`src/rtl/elink_scrub_arbiter.sv`:
```
// elink_scrub_arbiter: shares the single read port of the triplicated-RAM
// elink trigger scrubber between two read masters. Arbitration is round-robin
// with one outstanding read at a time. After MAX_BURST back-to-back reads a
// forced idle gap of SCRUB_GAP cycles lets the background scrub pass run.
// A natural idle stretch of SCRUB_GAP cycles counts as a gap.
// Optional feature: define ELINK_SCRUB_ARB_TIMEOUT_EN to abort reads the
// scrubber never acknowledges. An aborted read returns all-ones data and
// pulses o_timeout.

module elink_scrub_arbiter #(
    parameter int ADDR_W    = 4,
    parameter int DATA_W    = 10,
    parameter int MAX_BURST = 4,
    parameter int SCRUB_GAP = 5,
    parameter int TIMEOUT   = 15
) (
    input  logic              clk,
    input  logic              rst_n,
    input  logic              i_m0_stb,
    input  logic [ADDR_W-1:0] i_m0_addr,
    output logic              o_m0_stall,
    output logic              o_m0_ack,
    output logic [DATA_W-1:0] o_m0_data,
    input  logic              i_m1_stb,
    input  logic [ADDR_W-1:0] i_m1_addr,
    output logic              o_m1_stall,
    output logic              o_m1_ack,
    output logic [DATA_W-1:0] o_m1_data,
    output logic              o_s_stb,
    output logic [ADDR_W-1:0] o_s_addr,
    input  logic              i_s_stall,
    input  logic              i_s_ack,
    input  logic [DATA_W-1:0] i_s_data,
    output logic              o_timeout
);

    localparam int BURST_W = $clog2(MAX_BURST + 1);
    localparam int GAP_W   = $clog2(SCRUB_GAP + 1);
    localparam logic [BURST_W-1:0] BURST_MAX = BURST_W'(MAX_BURST);
    localparam logic [GAP_W-1:0]   GAP_LAST  = GAP_W'(SCRUB_GAP - 1);

    typedef enum logic [1:0] {
        IDLE,
        WAIT_ACK,
        GAP
    } state_t;

    state_t              state;
    logic                grant;
    logic                last_grant;
    logic [BURST_W-1:0]  burst_cnt;
    logic [GAP_W-1:0]    gap_cnt;
    logic [GAP_W-1:0]    idle_cnt;

    logic                any_req;
    logic                winner;
    logic                issue;
    logic                timed_out;
    logic                finish;
    logic [DATA_W-1:0]   finish_data;

`ifdef ELINK_SCRUB_ARB_TIMEOUT_EN
    localparam logic [3:0] WAIT_LAST = 4'(TIMEOUT - 1);

    logic [3:0] wait_cnt;
    logic       timeout_q;

    // Count cycles spent waiting for the scrubber so a lost ack cannot hang the port.
    always_ff @(posedge clk) begin
        if (!rst_n) begin
            wait_cnt  <= '0;
            timeout_q <= 1'b0;
        end else begin
            timeout_q <= timed_out;
            if (state == WAIT_ACK && !finish) begin
                wait_cnt <= wait_cnt + 4'd1;
            end else begin
                wait_cnt <= '0;
            end
        end
    end

    assign timed_out = (state == WAIT_ACK) && !i_s_ack && (wait_cnt == WAIT_LAST);
    assign o_timeout = timeout_q;
`else
    assign timed_out = 1'b0;
    assign o_timeout = 1'b0;
`endif

    // Pick the winner (round-robin on a tie) and decide whether a read can issue this cycle.
    always_comb begin
        any_req = i_m0_stb | i_m1_stb;
        if (i_m0_stb && i_m1_stb) begin
            winner = ~last_grant;
        end else begin
            winner = i_m1_stb;
        end
        issue       = (state == IDLE) && (burst_cnt < BURST_MAX) && !i_s_stall && any_req;
        finish      = (state == WAIT_ACK) && (i_s_ack || timed_out);
        finish_data = i_s_ack ? i_s_data : {DATA_W{1'b1}};
    end

    assign o_m0_stall = !rst_n || !(issue && !winner);
    assign o_m1_stall = !rst_n || !(issue && winner);

    // Main arbitration FSM: issue, wait for completion, and enforce scrub gaps.
    always_ff @(posedge clk) begin
        if (!rst_n) begin
            state      <= IDLE;
            grant      <= 1'b0;
            last_grant <= 1'b1;
            burst_cnt  <= '0;
            gap_cnt    <= '0;
            idle_cnt   <= '0;
            o_s_stb    <= 1'b0;
            o_s_addr   <= '0;
            o_m0_ack   <= 1'b0;
            o_m1_ack   <= 1'b0;
            o_m0_data  <= '0;
            o_m1_data  <= '0;
        end else begin
            o_m0_ack <= 1'b0;
            o_m1_ack <= 1'b0;
            case (state)
                IDLE: begin
                    if (burst_cnt == BURST_MAX) begin
                        gap_cnt <= '0;
                        state   <= GAP;
                    end else if (issue) begin
                        o_s_stb    <= 1'b1;
                        o_s_addr   <= winner ? i_m1_addr : i_m0_addr;
                        grant      <= winner;
                        last_grant <= winner;
                        idle_cnt   <= '0;
                        state      <= WAIT_ACK;
                    end else if (!any_req) begin
                        if (idle_cnt == GAP_LAST) begin
                            idle_cnt  <= '0;
                            burst_cnt <= '0;
                        end else begin
                            idle_cnt <= idle_cnt + 1'b1;
                        end
                    end
                end
                WAIT_ACK: begin
                    if (finish) begin
                        o_s_stb <= 1'b0;
                        if (grant) begin
                            o_m1_data <= finish_data;
                            o_m1_ack  <= 1'b1;
                        end else begin
                            o_m0_data <= finish_data;
                            o_m0_ack  <= 1'b1;
                        end
                        if (burst_cnt != BURST_MAX) begin
                            burst_cnt <= burst_cnt + 1'b1;
                        end
                        state <= IDLE;
                    end
                end
                GAP: begin
                    if (gap_cnt == GAP_LAST) begin
                        gap_cnt   <= '0;
                        burst_cnt <= '0;
                        state     <= IDLE;
                    end else begin
                        gap_cnt <= gap_cnt + 1'b1;
                    end
                end
                default: state <= IDLE;
            endcase
        end
    end

endmodule

```
`config.mk`:
```
export PLATFORM = ihp-sg13g2
export DESIGN_NAME = elink_scrub_arbiter
export DESIGN_NICKNAME = d
export VERILOG_FILES = /design/src/rtl/elink_scrub_arbiter.sv
export SDC_FILE = /design/constraint.sdc
export NUM_CORES = 1
export LEC_CHECK = 0
export ABC_CLOCK_PERIOD_IN_PS = 2250
export BUFFER_PORTS_ARGS = -buffer_cell sg13g2_buf_4
export CELL_PAD_IN_SITES_DETAIL_PLACEMENT = 1
export CELL_PAD_IN_SITES_GLOBAL_PLACEMENT = 2
export CORE_MARGIN = 20
export CORE_UTILIZATION = 37
export DETAILED_ROUTE_END_ITERATION = 10
export PLACE_DENSITY = 0.93
export SLEW_MARGIN = 15
export SYNTH_ARGS = -nofsm -noshare
export SYNTH_HDL_FRONTEND = slang
export SYNTH_SLANG_ARGS = --single-unit
```
`constraint.sdc`:
```
create_clock -name clk -period 2.25 [get_ports clk]
set_input_delay 0 -clock clk [delete_from_list [all_inputs] [get_ports clk]]
set_output_delay 0 -clock clk [all_outputs]
set_load 0.1 [all_outputs]
```
# Yosys cells after proc, flatten, opt, wreduce, memory -nomap -nowiden
# Index checks and enable logic that the tools add are counted.
# Widths: inputs -> output; s select.
# word_totals
register_bits	40
latchBits	0
mem_bits_rw	0
mem_bits_ro	0
input_bits	24
out_inout_bits	30
elab_cells	92
mem_count	0
# classes
add_sub_neg	3
n_mul	0
div	0
order_cmp	1
eq_ne	17
shift	0
muxes	28
bitwise_logic	4
n_reduce_logical	27
# op_table
op	n
$mux 3	12
$reduce_and 3->1	6
$ne 2x2->1 const B	6
$mux 10	1
$add 3x1->3 const B	3
$eq 3x3->1 const B	3
$pmux 3 s3	1
$mux 2	4
$ne 2x1->1 const B	4
$reduce_and 8->1	1
$logic_and 1x1->1	7
$mux 1	6
$pmux 2 s3	1
$pmux 3 s2	1
$logic_not 1->1	5
$mux 4	1
$reduce_and 4->1	1
$reduce_bool 2->1	2
$lt 3x3->1 const B	1
$ne 3x2->1 const B	1
$ne 3x3->1 const B	1
$not 1->1	3
$reduce_bool 3->1	1
$eq 2x1->1 const B	1
6 further kinds	7

# Depth between registers and ports, before layout
# Gate-level depths: netlist of the first run.
# depth
word_depth	7
mapped_depth	7
ltp_nobuf	5

# Worst setup path before layout of the first run
# No wires, ideal clock.
# synth_timing
kind	register to output
startpoint	register state[0]
endpoint	output o_m0_stall
arrival_time_ps	1339
required_ps	2250
path_slack_ps	911
stages_incl_launch_ff	6
n_path_buf	2
cell_sequence	dfrbpq_1 -> buf_8 -> nor4_1 -> and2_1 -> buf_8 -> nand3b_1
# synth_via
elab_chain_cells	7
# synth_rtl
element	line	text
from (decl)	48	state_t state;
from (signal assigned)	109	state <= IDLE;
from (signal assigned)	128	state <= GAP;
from (signal assigned)	135	state <= WAIT_ACK;
$logic_not 2->1	98	issue = (state == IDLE) && (burst_cnt < BURST_MAX) && !i_s_stall && any_req;
$logic_and 1x1->1 (3 in series)	98	
$logic_and 1x1->1	103	assign o_m0_stall = !rst_n || !(issue && !winner);
$logic_not 1->1	103	
$logic_or 1x1->1	103	
to (decl)	21	output logic o_m0_stall,
# No other way between the ends.

# Worst setup path after layout of the first run
# layout_timing
startpoint	register state[1]
endpoint	output o_m1_stall
# layout_via
elab_chain_cells	7
# layout_rtl
element	line	text
$logic_not 2->1	98	
$logic_and 1x1->1 (3 in series)	98	
$logic_and 1x1->1	104	assign o_m1_stall = !rst_n || !(issue && winner);
$logic_not 1->1	104	
$logic_or 1x1->1	104	
to (decl)	26	output logic o_m1_stall,
# No other way between the ends.

==> tab_implementation.tex, run 1 <==
\begin{tabular}{lr}
\hline
Metric & Value \\
\hline
\multicolumn{2}{l}{\textbf{Drt}} \\
\quad First-pass DRT Iterations & 4 \\
\quad Count of vias placed by the detailed router & 1748 \\
\quad Violation count after the first detailed-route iteration & 87 \\
\quad Detail-routed net length per standard cell & 23.77 um \\
\quad DRC & 0 \\
\quad Final ANT Viol Nets & 0 \\
\quad Average vias per placed instance & 5.265 \\
\quad Routed wire length & 7892 um \\
\multicolumn{2}{l}{\textbf{Clock tree}} \\
\quad Number of buffers inserted during clock tree synthesis & 9 \\
\quad TritonCTS clock tree & built \\
\quad Number of clock sinks & 40 \\
\quad Clock input transition at the sequential cells of the worst setup and hold paths & 40 ps \\
\quad Clock Path Buffers & 2 \\
\quad Deepest level of the CTS H-tree & 3 \\
\quad Insertion delay of the later-clocked pin in the worst-skew pair & 220 ps \\
\quad CTS root buffer & sg13g2\_buf\_4 \\
\quad Resized cells post-CTS & 0 \\
\multicolumn{2}{l}{\textbf{Yosys}} \\
\quad Yosys synthesis warning count & 1 \\
\quad Post-Syn Area & 3562 sq um \\
\quad Post-synthesis register bit count & 40 \\
\quad Post-synthesis cell count & 216 \\
\quad Largest area contributor in the netlist & sg13g2\_dfrbpq\_1 \\
\quad Sequential-to-total area share from yosys stat & 55.02\% \\
\quad Unique masters post-synth & 28 \\
\quad Top-area cell type share of the netlist area & 55.02\% \\
\quad Leading post-synthesis cells by cell area & sg13g2\_dfrbpq\_1, sg13g2\_a21oi\_1, sg13g2\_o21ai\_1, sg13g2\_nand2\_1, sg13g2\_nor2\_1 \\
\quad Syn Area/Cell & 16.49 sq um \\
\quad Dominant register cell in the synthesized netlist & sg13g2\_dfrbpq\_1 \\
\multicolumn{2}{l}{\textbf{GRT}} \\
\quad Global-route wire length before repair & 12600 um \\
\quad Pin count of the biggest net entering global routing & 9 \\
\quad Number of global-route vias before repair & 1927 \\
\quad Initial antenna violation count & 0 \\
\quad Total global routing overflow & 0 \\
\quad GRT Resource Usage Total & 5.870\% \\
\multicolumn{2}{l}{\textbf{Floorplanning}} \\
\quad Top-level I/O count & 54 \\
\quad Overall die height & 138.1 um \\
\quad Initial core utilization & 38.49\% \\
\quad Core outline area & 9253 sq um \\
\quad Die width & 138.1 um \\
\quad Number of well taps & 0 \\
\quad Die Footprint & 19070 sq um \\
\quad Number of rows created at floorplan & 25 \\
\multicolumn{2}{l}{\textbf{Setup path}} \\
\quad Delay of the slowest cell on the worst path & 260 ps \\
\quad Slowest-stage cell, CP & sg13g2\_nor4\_1 \\
\quad Type of element launching the critical path & register \\
\quad Critical Path End Type & output port \\
\quad Highest fanout seen on the critical path & 7 \\
\quad Setup CP Type & register to output port \\
\quad Data arrival time of the critical path & 1380 ps \\
\quad List of cells traversed by the critical path & nor4\_1, and2\_1, buf\_1, nand3\_1, buf\_4 \\
\quad Data required time of the critical path & 2250 ps \\
\multicolumn{2}{l}{\textbf{STA}} \\
\quad Total negative setup slack & 0 ps \\
\quad Finish-stage setup viols & 0 \\
\quad Unrepaired setup endpoints after global routing & false \\
\quad Pins over their slew limit & 0 \\
\quad Number of max-fanout violations in the final report & 0 \\
\quad Hold Violations, Final & 0 \\
\quad Slew @ Worst Pin & 360.7 ps \\
\quad Post-Route Skew & 3.877 ps \\
\quad Tcrit/Tclk final & 61.54\% \\
\quad Relative slew margins & 85.62\% \\
\quad Top achievable clock speed & 722.2 MHz \\
\quad Post-layout minimum cycle time & 1385 ps \\
\multicolumn{2}{l}{\textbf{Pwr}} \\
\quad Leak & 266.7 nW \\
\quad Flop pwr share & 66.6\% \\
\quad IR Drop Worst-Case VDD & 1.830 mV \\
\quad Gate power share & 13.0\% \\
\quad Pwr dens & 304.4 nW/um\^{}2 \\
\quad Switching part of the total power & 19.53\% \\
\quad Fraction of power consumed by the clock network & 20.4\% \\
\quad Psw & 0.2924 mW \\
\quad Internal cell power & 1.205 mW \\
\multicolumn{2}{l}{\textbf{Place}} \\
\quad IO buf count & 52 \\
\quad Gpl congestion & 0.5050 \\
\quad Sum of net half-perimeters after detailed placement & 6211 um \\
\quad Placed cell areas & 4592 sq um \\
\multicolumn{2}{l}{\textbf{Final layout}} \\
\quad Ratio of cells with drive above 1 in the final layout & 20.18\% \\
\quad Number of nets in the finished design & 358 \\
\quad Fill count & 648 \\
\quad Antenna fix cells & 0 \\
\quad Final instance area & 4919 sq um \\
\quad Layout overhead on the synthesized area & 38.10\% \\
\multicolumn{2}{l}{\textbf{Status}} \\
\quad Outcome & finished clean \\
\multicolumn{2}{l}{\textbf{Min path}} \\
\quad Hold crit path type & input port to register \\
\multicolumn{2}{l}{\textbf{Flow run}} \\
\quad \# Max-Cap Violations & 0 \\
\hline
\end{tabular}
==> layout by cell type (no fill, tap or decap) <==
cell                   n
sg13g2_nand2_1        28
sg13g2_nand2_2         2
sg13g2_tielo           1
sg13g2_inv_1           7
sg13g2_and2_1          1
sg13g2_dlygate4sd3_1  12
sg13g2_a21oi_2         1
sg13g2_nor2_1         22
sg13g2_nor2b_1         3
sg13g2_buf_4          61
sg13g2_and3_1          1
sg13g2_nand3_1         5
sg13g2_nand2b_1        4
sg13g2_a22oi_1         5
sg13g2_or2_1           3
sg13g2_nor4_1          1
sg13g2_nor2b_2         1
sg13g2_dfrbpq_1       40
sg13g2_buf_1          15
sg13g2_nand4_1         1
sg13g2_mux2_1          6
sg13g2_nor2_2          2
sg13g2_tiehi          40
sg13g2_nor3_1          8
sg13g2_nand3b_1        3
sg13g2_or4_1           2
sg13g2_a21oi_1        33
sg13g2_o21ai_1        24
==> worst paths after layout <==
path	startpoint	endpoint	slack, ps	cells after the start
setup / recovery	state[1]$_SDFFE_PN0P_	o_m1_stall	870	5
hold reg to reg	o_m0_data[5]$_SDFFE_PN0P_	o_m0_data[5]$_SDFFE_PN0P_	320	2
setup reg to reg	state[0]$_SDFFE_PN0P_	o_m1_data[7]$_SDFFE_PN0P_	990	7
hold / removal	i_m0_addr[3]	o_s_addr[3]$_SDFFE_PN0P_	60	4
==> flip-flops by register name, indices dropped and copies added, names as in the netlist <==
register	count
o_m0_data	10
o_m1_data	10
o_s_addr	4
burst_cnt	3
gap_cnt	3
idle_cnt	3
state	2
grant	1
last_grant	1
o_m0_ack	1
o_m1_ack	1
o_s_stb	1
==> critical path: cells and delay by family, from the launching register on <==
kind | cells | cell delay [ps]
buffers and inverters | 2 | 330
DFF | 1 | 230
and+or+nand+nor | 3 | 590
==> cell families after synthesis <==
logic type             count (synthesis)  synth area share, %
and+or+nand+nor                       87                20.73
buffers and inverters                 18                4.330
AOI/OAI and AO/OA                     63                16.45
muxes                                  6                3.057
DFF                                   40                55.02
other                                  2               0.4076
==> layout make-up <==
cell class | instances | area [sq um] | share of cell area (%)
multi-input cells | 156 | 1433 | 29.14
inverters | 7 | 38.10 | 0.7746
clock buffers | 9 | 130.6 | 2.656
flip-flops and latches | 40 | 1960 | 39.84
tie cells | 41 | 297.6 | 6.049
repair buffers | 79 | 1060 | 21.54
==> synth_stat cells, types with 2 or more instances <==
master and n:
sg13g2_dfrbpq_1 40, sg13g2_mux2_1 6, sg13g2_buf_1 7, sg13g2_a22oi_1 5
sg13g2_a21oi_1 33, sg13g2_nand2_2 2, sg13g2_buf_8 2, sg13g2_nand2b_1 4
sg13g2_nor2_2 2, sg13g2_nand3_1 5, sg13g2_or2_1 3, sg13g2_nand2_1 28
sg13g2_nor2b_1 3, sg13g2_buf_2 2, sg13g2_nor3_1 8, sg13g2_inv_1 7
sg13g2_or4_1 2, sg13g2_o21ai_1 24, sg13g2_nand3b_1 3, sg13g2_nor2_1 22
==> power groups by stage <==
| stage | Sequential [mW] | Clock [mW] | Combinational [mW] |
|---|---|---|---|
| floorplan | 1.06 | 0 | 0.0725 |
| global route | 0.999 | 0.342 | 0.209 |
| detailed placement | 1.01 | 0 | 0.180 |
| global placement | 1.01 | 0 | 0.178 |
| finish | 0.998 | 0.306 | 0.194 |
| CTS | 0.998 | 0.321 | 0.194 |
==> what timing repair did <==
action / in CTS / in global routing
endpoints found under the hold margin: 24 / 0
hold buffers: 12 / 0
setup buffers: 0 / 0
==> through the flow <==
step	util (%)	std cells	setup slack [ps]	power, mW	hold slack (ps)
after floorplan	-	255	911.0	1.130	87.42
after global placement	49.63	311	1063	1.188	176.2
after detailed placement	49.63	311	980.9	1.190	179.0
after CTS	53.16	332	838.1	1.512	41.58
after global routing	53.16	332	747.6	1.550	42.80
final	53.16	332	865.4	1.497	58.16
==> metal layers <==
layer,share of wire (%),track usage (%),vias to the layer above,routed length (um)
Metal5,0,0,-,0
Metal3,41,8.388,6,3275
Metal1,-,-,963,-
Metal2,58,16.08,779,4564
Metal4,0.66,0,0,52
No activity file was read; power rests on OpenSTA's default activity.
==> run 2, diff against run 1 <==
ABC_CLOCK_PERIOD_IN_PS = 1190   (was 2250)
CORE_UTILIZATION = 31   (was 37)
PLACE_DENSITY = 0.84   (was 0.93)
clock period = 1.19 ns   (was 2.25 ns; I/O delays follow)
==> tab_implementation.tex, run 2 (same netlist as run 1, synthesis figures left out) <==
\begin{tabular}{lr}
\hline
Metric & Value \\
\hline
\multicolumn{2}{l}{\textbf{Status}} \\
\quad Outcome & finished clean \\
\multicolumn{2}{l}{\textbf{Place}} \\
\quad Sum of net half-perimeters after detailed placement & 6471 um (+4.2\%) \\
\quad Gpl congestion & 0.5102 (+1.0\%) \\
\quad IO buf count & 52 (unchanged) \\
\quad Placed cell areas & 4668 sq um (+1.7\%) \\
\multicolumn{2}{l}{\textbf{Setup path}} \\
\quad Data required time of the critical path & 1190 ps (-1060 ps) \\
\quad Worst path buffer plus inverter count & 1 (-1) \\
\quad Delay-heaviest family, CP & simple AND/OR/NAND/NOR gates \\
\quad Type of element launching the critical path & register \\
\quad List of cells traversed by the critical path & nor4\_2, and2\_2, nand3b\_1, buf\_4 \\
\quad Slowest-stage cell, CP & sg13g2\_dfrbpq\_1 \\
\quad Data arrival time of the critical path & 1080 ps (-300 ps) \\
\quad Delay of the slowest cell on the worst path & 220 ps (-40 ps) \\
\quad Critical Path End Type & output port \\
\quad Setup CP Type & register to output port \\
\quad Highest fanout seen on the critical path & 6 (-1) \\
\multicolumn{2}{l}{\textbf{Clock tree}} \\
\quad TritonCTS clock tree & built \\
\quad Deepest level of the CTS H-tree & 3 (unchanged) \\
\quad Clock Path Buffers & 2 (unchanged) \\
\quad Clock input transition at the sequential cells of the worst setup and hold paths & 50 ps (about the same) \\
\quad Insertion delay of the later-clocked pin in the worst-skew pair & 230 ps (about the same) \\
\quad Number of buffers inserted during clock tree synthesis & 9 (unchanged) \\
\quad CTS root buffer & sg13g2\_buf\_4 \\
\quad Number of clock sinks & 40 (unchanged) \\
\multicolumn{2}{l}{\textbf{STA}} \\
\quad Total negative setup slack & 0 ps (unchanged) \\
\quad Slew @ Worst Pin & 195.3 ps (-165.4 ps) \\
\quad Hold Violations, Final & 0 (unchanged) \\
\quad Top achievable clock speed & 922.6 MHz \\
\quad Unrepaired setup endpoints after global routing & false \\
\quad Number of max-fanout violations in the final report & 0 (unchanged) \\
\quad Worst hold slack & 48.32 ps (-9.840 ps) \\
\quad Relative slew margins & 92.21\% (+6.6 points) \\
\quad Tcrit/Tclk final & 91.08\% \\
\quad Finish-stage setup viols & 0 (unchanged) \\
\quad Post-layout minimum cycle time & 1084 ps \\
\quad Post-Route Skew & 3.870 ps (-0.007060 ps) \\
\quad Pins over their slew limit & 0 (unchanged) \\
\multicolumn{2}{l}{\textbf{Pwr}} \\
\quad Total Power Consumption & 2.949 mW (+97\%) \\
\quad IR Drop Worst-Case VDD & 3.711 mV (+100\%) \\
\quad Pwr dens & 580.2 nW/um\^{}2 (+91\%) \\
\quad Leak & 363.1 nW (+36\%) \\
\multicolumn{2}{l}{\textbf{Final layout}} \\
\quad Top flop regs & o\_m0\_data (10), o\_m1\_data (10), o\_s\_addr (4) \\
\quad Sequential cell area in the final layout & 1961 sq um (about the same) \\
\quad Antenna fix cells & 0 (unchanged) \\
\quad Leading cell type in the layout, fill and taps excluded & sg13g2\_buf\_4 \\
\quad Fill count & 750 (+16\%) \\
\quad Multi-input logic area & 1452 sq um (+1.3\%) \\
\quad Final instance area & 5082 sq um (+3.3\%) \\
\quad Number of nets in the finished design & 366 (+2.2\%) \\
\quad Layout overhead on the synthesized area & 42.69\% \\
\quad Highest-count cells in the layout ignoring fill and taps & sg13g2\_buf\_4, sg13g2\_tiehi, sg13g2\_dfrbpq\_1, sg13g2\_a21oi\_1, sg13g2\_nand2\_1 \\
\quad Ratio of cells with drive above 1 in the final layout & 21.33\% (+1.1 points) \\
\multicolumn{2}{l}{\textbf{Drt}} \\
\quad Detail-routed net length per standard cell & 23.80 um (+0.11\%) \\
\quad Count of vias placed by the detailed router & 1797 (+2.8\%) \\
\quad DRC & 0 (unchanged) \\
\quad Violation count after the first detailed-route iteration & 58 (-33\%) \\
\quad Routed wire length & 8258 um (+4.6\%) \\
\quad Final ANT Viol Nets & 0 (unchanged) \\
\quad First-pass DRT Iterations & 4 (unchanged) \\
\quad Average vias per placed instance & 5.179 (-1.6\%) \\
\multicolumn{2}{l}{\textbf{GRT}} \\
\quad Pin count of the biggest net entering global routing & 9 (unchanged) \\
\quad Global-route wire length before repair & 12990 um (+3.1\%) \\
\quad GRT Resource Usage Total & 5.381\% (-0.49 points) \\
\quad Total global routing overflow & 0 (unchanged) \\
\quad Number of global-route vias before repair & 2028 (+5.2\%) \\
\quad Initial antenna violation count & 0 (unchanged) \\
\multicolumn{2}{l}{\textbf{Floorplanning}} \\
\quad Core outline area & 10880 sq um (+18\%) \\
\quad Die Footprint & 21660 sq um (+14\%) \\
\quad Top-level I/O count & 54 (unchanged) \\
\quad Die width & 147.2 um (+6.6\%) \\
\quad Initial core utilization & 32.75\% (-5.7 points) \\
\quad Overall die height & 147.2 um (+6.6\%) \\
\quad Number of well taps & 0 (unchanged) \\
\quad Number of rows created at floorplan & 27 (+8.0\%) \\
\multicolumn{2}{l}{\textbf{Flow run}} \\
\quad \# Max-Cap Violations & 0 (unchanged) \\
\multicolumn{2}{l}{\textbf{Min path}} \\
\quad Hold crit path type & input port to register \\
\hline
\end{tabular}
-- run 2: changes by cell type in the layout (fill, tap and decap cells not counted) --
cell             change
sg13g2_buf_1        +12
sg13g2_nor4_1        -1
sg13g2_and2_1        -1
sg13g2_buf_8         +2
sg13g2_dfrbpq_2      +1
sg13g2_a21oi_1       -1
sg13g2_buf_2         +1
sg13g2_nor4_2        +1
sg13g2_and2_2        +1
sg13g2_dfrbpq_1      -1
sg13g2_a21oi_2       +1
-- run 2: worst reg2reg max path: cells and delay by family (launching register included) --
family / cells / stage delay, ps
simple gates: 1 / 230
mux: 1 / 150
flops: 1 / 240
compound gates: 3 / 330
-- run 2: cell type report --
class,instances,area share [%]
sequential,40,38.59
multi-input combinational,156,28.56
timing repair buffer,87,22.67
tie,41,5.855
clock buffer,16,3.570
inverter,7,0.7497
-- run 2: power breakdown --
group          internal [mW]  switching (mW)
combinational          0.145           0.236
sequential              1.86          0.0211
clock                  0.344           0.339
total                   2.35           0.596
-- run 2: timing repair --
action | in CTS | in global routing
setup buffers | 0 | 4
gates resized for setup | 0 | 2
hold buffers | 12 | 0
hold endpoints to repair | 22 | 0
endpoints found under the setup margin | 0 | 2
-- run 2: through the flow --
stage	cells	worst slack (ps)	utilization, %
after floorplan	255	-52.61	-
after global placement	315	140.9	42.93
after detailed placement	315	115.4	42.93
after CTS	343	7.086	46.40
after global routing	347	0.3282	46.73
final	347	106.1	46.73
-- run 2: path summary, 6_finish.rpt --
| path | start | endpoint | slack [ps] | depth (start not counted) |
|---|---|---|---|---|
| max | burst_cnt[2]$_SDFFE_PN0P_ | o_m0_stall | 110 | 4 |
| min | i_m0_addr[2] | o_s_addr[2]$_SDFFE_PN0P_ | 50 | 4 |
| max reg2reg | idle_cnt[0]$_SDFFE_PN0P_ | burst_cnt[2]$_SDFFE_PN0P_ | 120 | 5 |
| min reg2reg | o_s_stb$_SDFFE_PN0P_ | o_s_stb$_SDFFE_PN0P_ | 320 | 2 |
-- run 2: routing by layer --
metal | global-route usage, % | wire length, um | vias up
Metal1 | - | - | 989
Metal2 | 13.33 | 4504 | 794
Metal3 | 8.740 | 3707 | 14
Metal4 | 0 | 46 | 0
Metal5 | 0 | 0 | -
==> run 3, diff against run 2 <==
ABC_CLOCK_PERIOD_IN_PS = 1200   (was 1190)
CORE_UTILIZATION = 34   (was 31)
PLACE_DENSITY = 0.87   (was 0.84)
clock period = 1.2 ns   (was 1.19 ns; I/O delays follow)
==> tab_implementation.tex, run 3 (same netlist as run 1, synthesis figures left out) <==
\begin{tabular}{lr}
\hline
Metric & Value \\
\hline
\multicolumn{2}{l}{\textbf{GRT}} \\
\quad Initial antenna violation count & 0 (unchanged) \\
\quad Number of global-route vias before repair & 1967 (-3.0\%) \\
\quad Pin count of the biggest net entering global routing & 9 (unchanged) \\
\quad Total global routing overflow & 0 (unchanged) \\
\quad Global-route wire length before repair & 12690 um (-2.3\%) \\
\quad GRT Resource Usage Total & 5.742\% (+0.36 points) \\
\multicolumn{2}{l}{\textbf{Clock tree}} \\
\quad Clock Path Buffers & 2 (unchanged) \\
\quad Number of buffers inserted during clock tree synthesis & 9 (unchanged) \\
\quad Insertion delay of the later-clocked pin in the worst-skew pair & 230 ps (about the same) \\
\quad CTS root buffer & sg13g2\_buf\_4 \\
\quad TritonCTS clock tree & built \\
\quad Deepest level of the CTS H-tree & 3 (unchanged) \\
\quad Clock input transition at the sequential cells of the worst setup and hold paths & 40 ps (about the same) \\
\quad Number of clock sinks & 40 (unchanged) \\
\multicolumn{2}{l}{\textbf{Drt}} \\
\quad Detail-routed net length per standard cell & 23.40 um (-1.7\%) \\
\quad Count of vias placed by the detailed router & 1809 (+0.67\%) \\
\quad Final ANT Viol Nets & 0 (unchanged) \\
\quad WL Metal4 & 19 um (-59\%) \\
\quad First-pass DRT Iterations & 4 (unchanged) \\
\quad Metal2 wire length & 4526 um (+0.49\%) \\
\quad DRC & 0 (unchanged) \\
\quad Violation count after the first detailed-route iteration & 66 (+14\%) \\
\quad Routed wire length & 8215 um (-0.52\%) \\
\quad Metal3 wire len & 3669 um (-1.0\%) \\
\quad Average vias per placed instance & 5.154 (-0.48\%) \\
\multicolumn{2}{l}{\textbf{Pwr}} \\
\quad IR Drop Worst-Case VDD & 6.719 mV (+81\%) \\
\quad Leak & 307.3 nW (-15\%) \\
\quad Pwr dens & 571.6 nW/um\^{}2 (-1.5\%) \\
\multicolumn{2}{l}{\textbf{STA}} \\
\quad Unrepaired setup endpoints after global routing & false \\
\quad Relative slew margins & 86.08\% (-6.1 points) \\
\quad Tcrit/Tclk final & 92.83\% \\
\quad Top achievable clock speed & 897.7 MHz \\
\quad Pins over their slew limit & 0 (unchanged) \\
\quad Post-layout minimum cycle time & 1114 ps \\
\quad Slew @ Worst Pin & 349.1 ps (+153.8 ps) \\
\quad Number of max-fanout violations in the final report & 0 (unchanged) \\
\quad Finish-stage setup viols & 0 (unchanged) \\
\quad Post-Route Skew & 7.673 ps (+3.803 ps) \\
\quad Hold Violations, Final & 0 (unchanged) \\
\multicolumn{2}{l}{\textbf{Setup path}} \\
\quad Data required time of the critical path & 1310 ps (+120 ps) \\
\quad Type of element launching the critical path & register \\
\quad Worst reg2reg setup slack & 90 ps (-30 ps) \\
\quad Critical Path End Type & register \\
\quad Setup CP Type & register to register \\
\quad Highest fanout seen on the critical path & 7 (+1) \\
\quad Data arrival time of the critical path & 1220 ps (+140 ps) \\
\multicolumn{2}{l}{\textbf{Floorplanning}} \\
\quad Number of well taps & 0 (unchanged) \\
\quad Number of rows created at floorplan & 26 (-3.7\%) \\
\quad Die width & 142.4 um (-3.3\%) \\
\quad Die Footprint & 20260 sq um (-6.5\%) \\
\quad Initial core utilization & 35.61\% (+2.9 points) \\
\quad Core outline area & 10000 sq um (-8.0\%) \\
\quad Overall die height & 142.4 um (-3.3\%) \\
\quad Top-level I/O count & 54 (unchanged) \\
\multicolumn{2}{l}{\textbf{Final layout}} \\
\quad Top flop regs & o\_m0\_data (10), o\_m1\_data (10), o\_s\_addr (4) \\
\quad Layout overhead on the synthesized area & 42.94\% \\
\quad Ratio of cells with drive above 1 in the final layout & 20.80\% (-0.53 points) \\
\quad Leading cell type in the layout, fill and taps excluded & sg13g2\_buf\_4 \\
\quad Utilization of the core after routing & 50.91\% (+4.2 points) \\
\quad Highest-count cells in the layout ignoring fill and taps & sg13g2\_buf\_4, sg13g2\_tiehi, sg13g2\_dfrbpq\_1, sg13g2\_a21oi\_1, sg13g2\_buf\_1 \\
\quad Fill count & 684 (-8.8\%) \\
\quad Number of nets in the finished design & 370 (+1.1\%) \\
\quad Final instance area & 5091 sq um (+0.18\%) \\
\quad Antenna fix cells & 0 (unchanged) \\
\multicolumn{2}{l}{\textbf{Status}} \\
\quad Outcome & finished clean \\
\multicolumn{2}{l}{\textbf{Place}} \\
\quad Sum of net half-perimeters after detailed placement & 6485 um (+0.22\%) \\
\quad Gpl congestion & 0.5173 (+1.4\%) \\
\quad Placed cell areas & 4658 sq um (-0.23\%) \\
\quad IO buf count & 52 (unchanged) \\
\multicolumn{2}{l}{\textbf{Flow run}} \\
\quad \# Max-Cap Violations & 0 (unchanged) \\
\multicolumn{2}{l}{\textbf{Min path}} \\
\quad Hold crit path type & input port to register \\
\hline
\end{tabular}
==> run 3: changes by cell type in the layout (fill, tap and decap cells not counted), sizes merged <==
cell	delta
buf	+4
==> run 3: power by group <==
| group | internal [mW] | switching [mW] | total [mW] |
|---|---|---|---|
| Clock | 0.341 | 0.323 | 0.664 |
| Combinational | 0.143 | 0.234 | 0.377 |
| Sequential | 1.85 | 0.0195 | 1.87 |
| Total | 2.33 | 0.577 | 2.91 |
==> run 3: critical path, cell delays in order, from the launching register on <==
cell and delay (ps):
sg13g2_dfrbpq_2 210, sg13g2_nor4_2 170, sg13g2_and2_2 190, sg13g2_buf_1 80, sg13g2_buf_1 120, sg13g2_a21oi_1 60
sg13g2_a21oi_1 90, sg13g2_a21oi_1 80
==> run 3: final cells by class <==
cell class	instances	area [sq um]	share of cell area, %
Multi-Input combinational cell	156	1446	28.40
Tie cell	41	297.6	5.845
Sequential cell	40	1963	38.56
Clock buffer	16	181.4	3.564
Inverter	7	38.10	0.7484
Timing Repair Buffer	91	1165	22.88
==> run 3: per-stage QoR <==
stage / instances / setup TNS [ps] / setup slack (ps) / hold WS, ps / power (mW)
2_1_floorplan: 255 / -69.02 / -42.61 / 87.40 / 2.119
3_3_place_gp: 317 / 0 / 153.2 / 175.2 / 2.239
3_5_place_dp: 317 / 0 / 133.6 / 179.1 / 2.240
4_1_cts: 346 / 0 / 11.38 / 44.13 / 2.932
5_1_grt: 351 / 0 / 1.569 / 44.85 / 3.010
6_report: 351 / 0 / 86.02 / 59.74 / 2.910
==> run 3: per-layer routing <==
metal	part of all wire [%]	vias up	global-route usage, %
Metal1	-	994	-
Metal2	55	811	14.36
Metal3	45	4	9.217
Metal4	0.23	0	0
Metal5	0	-	0
==> run 3: final timing paths <==
kind | from | to | cells past startpoint
setup / recovery | state[1]$_SDFFE_PN0P_ | idle_cnt[2]$_SDFFE_PN0P_ | 7
hold reg to reg | o_m1_data[0]$_SDFFE_PN0P_ | o_m1_data[0]$_SDFFE_PN0P_ | 2
setup reg to reg | state[1]$_SDFFE_PN0P_ | idle_cnt[2]$_SDFFE_PN0P_ | 7
hold / removal | i_m1_addr[1] | o_s_addr[1]$_SDFFE_PN0P_ | 4
==> run 3: timing repair <==
action                     CTS  global route
hold endpoints to repair    22             0
setup buffers                1             6
cloned                       0             0
setup endpoints to repair    2             2
resized for setup            2             2
hold buffers                12             0
pin swaps                    1             3
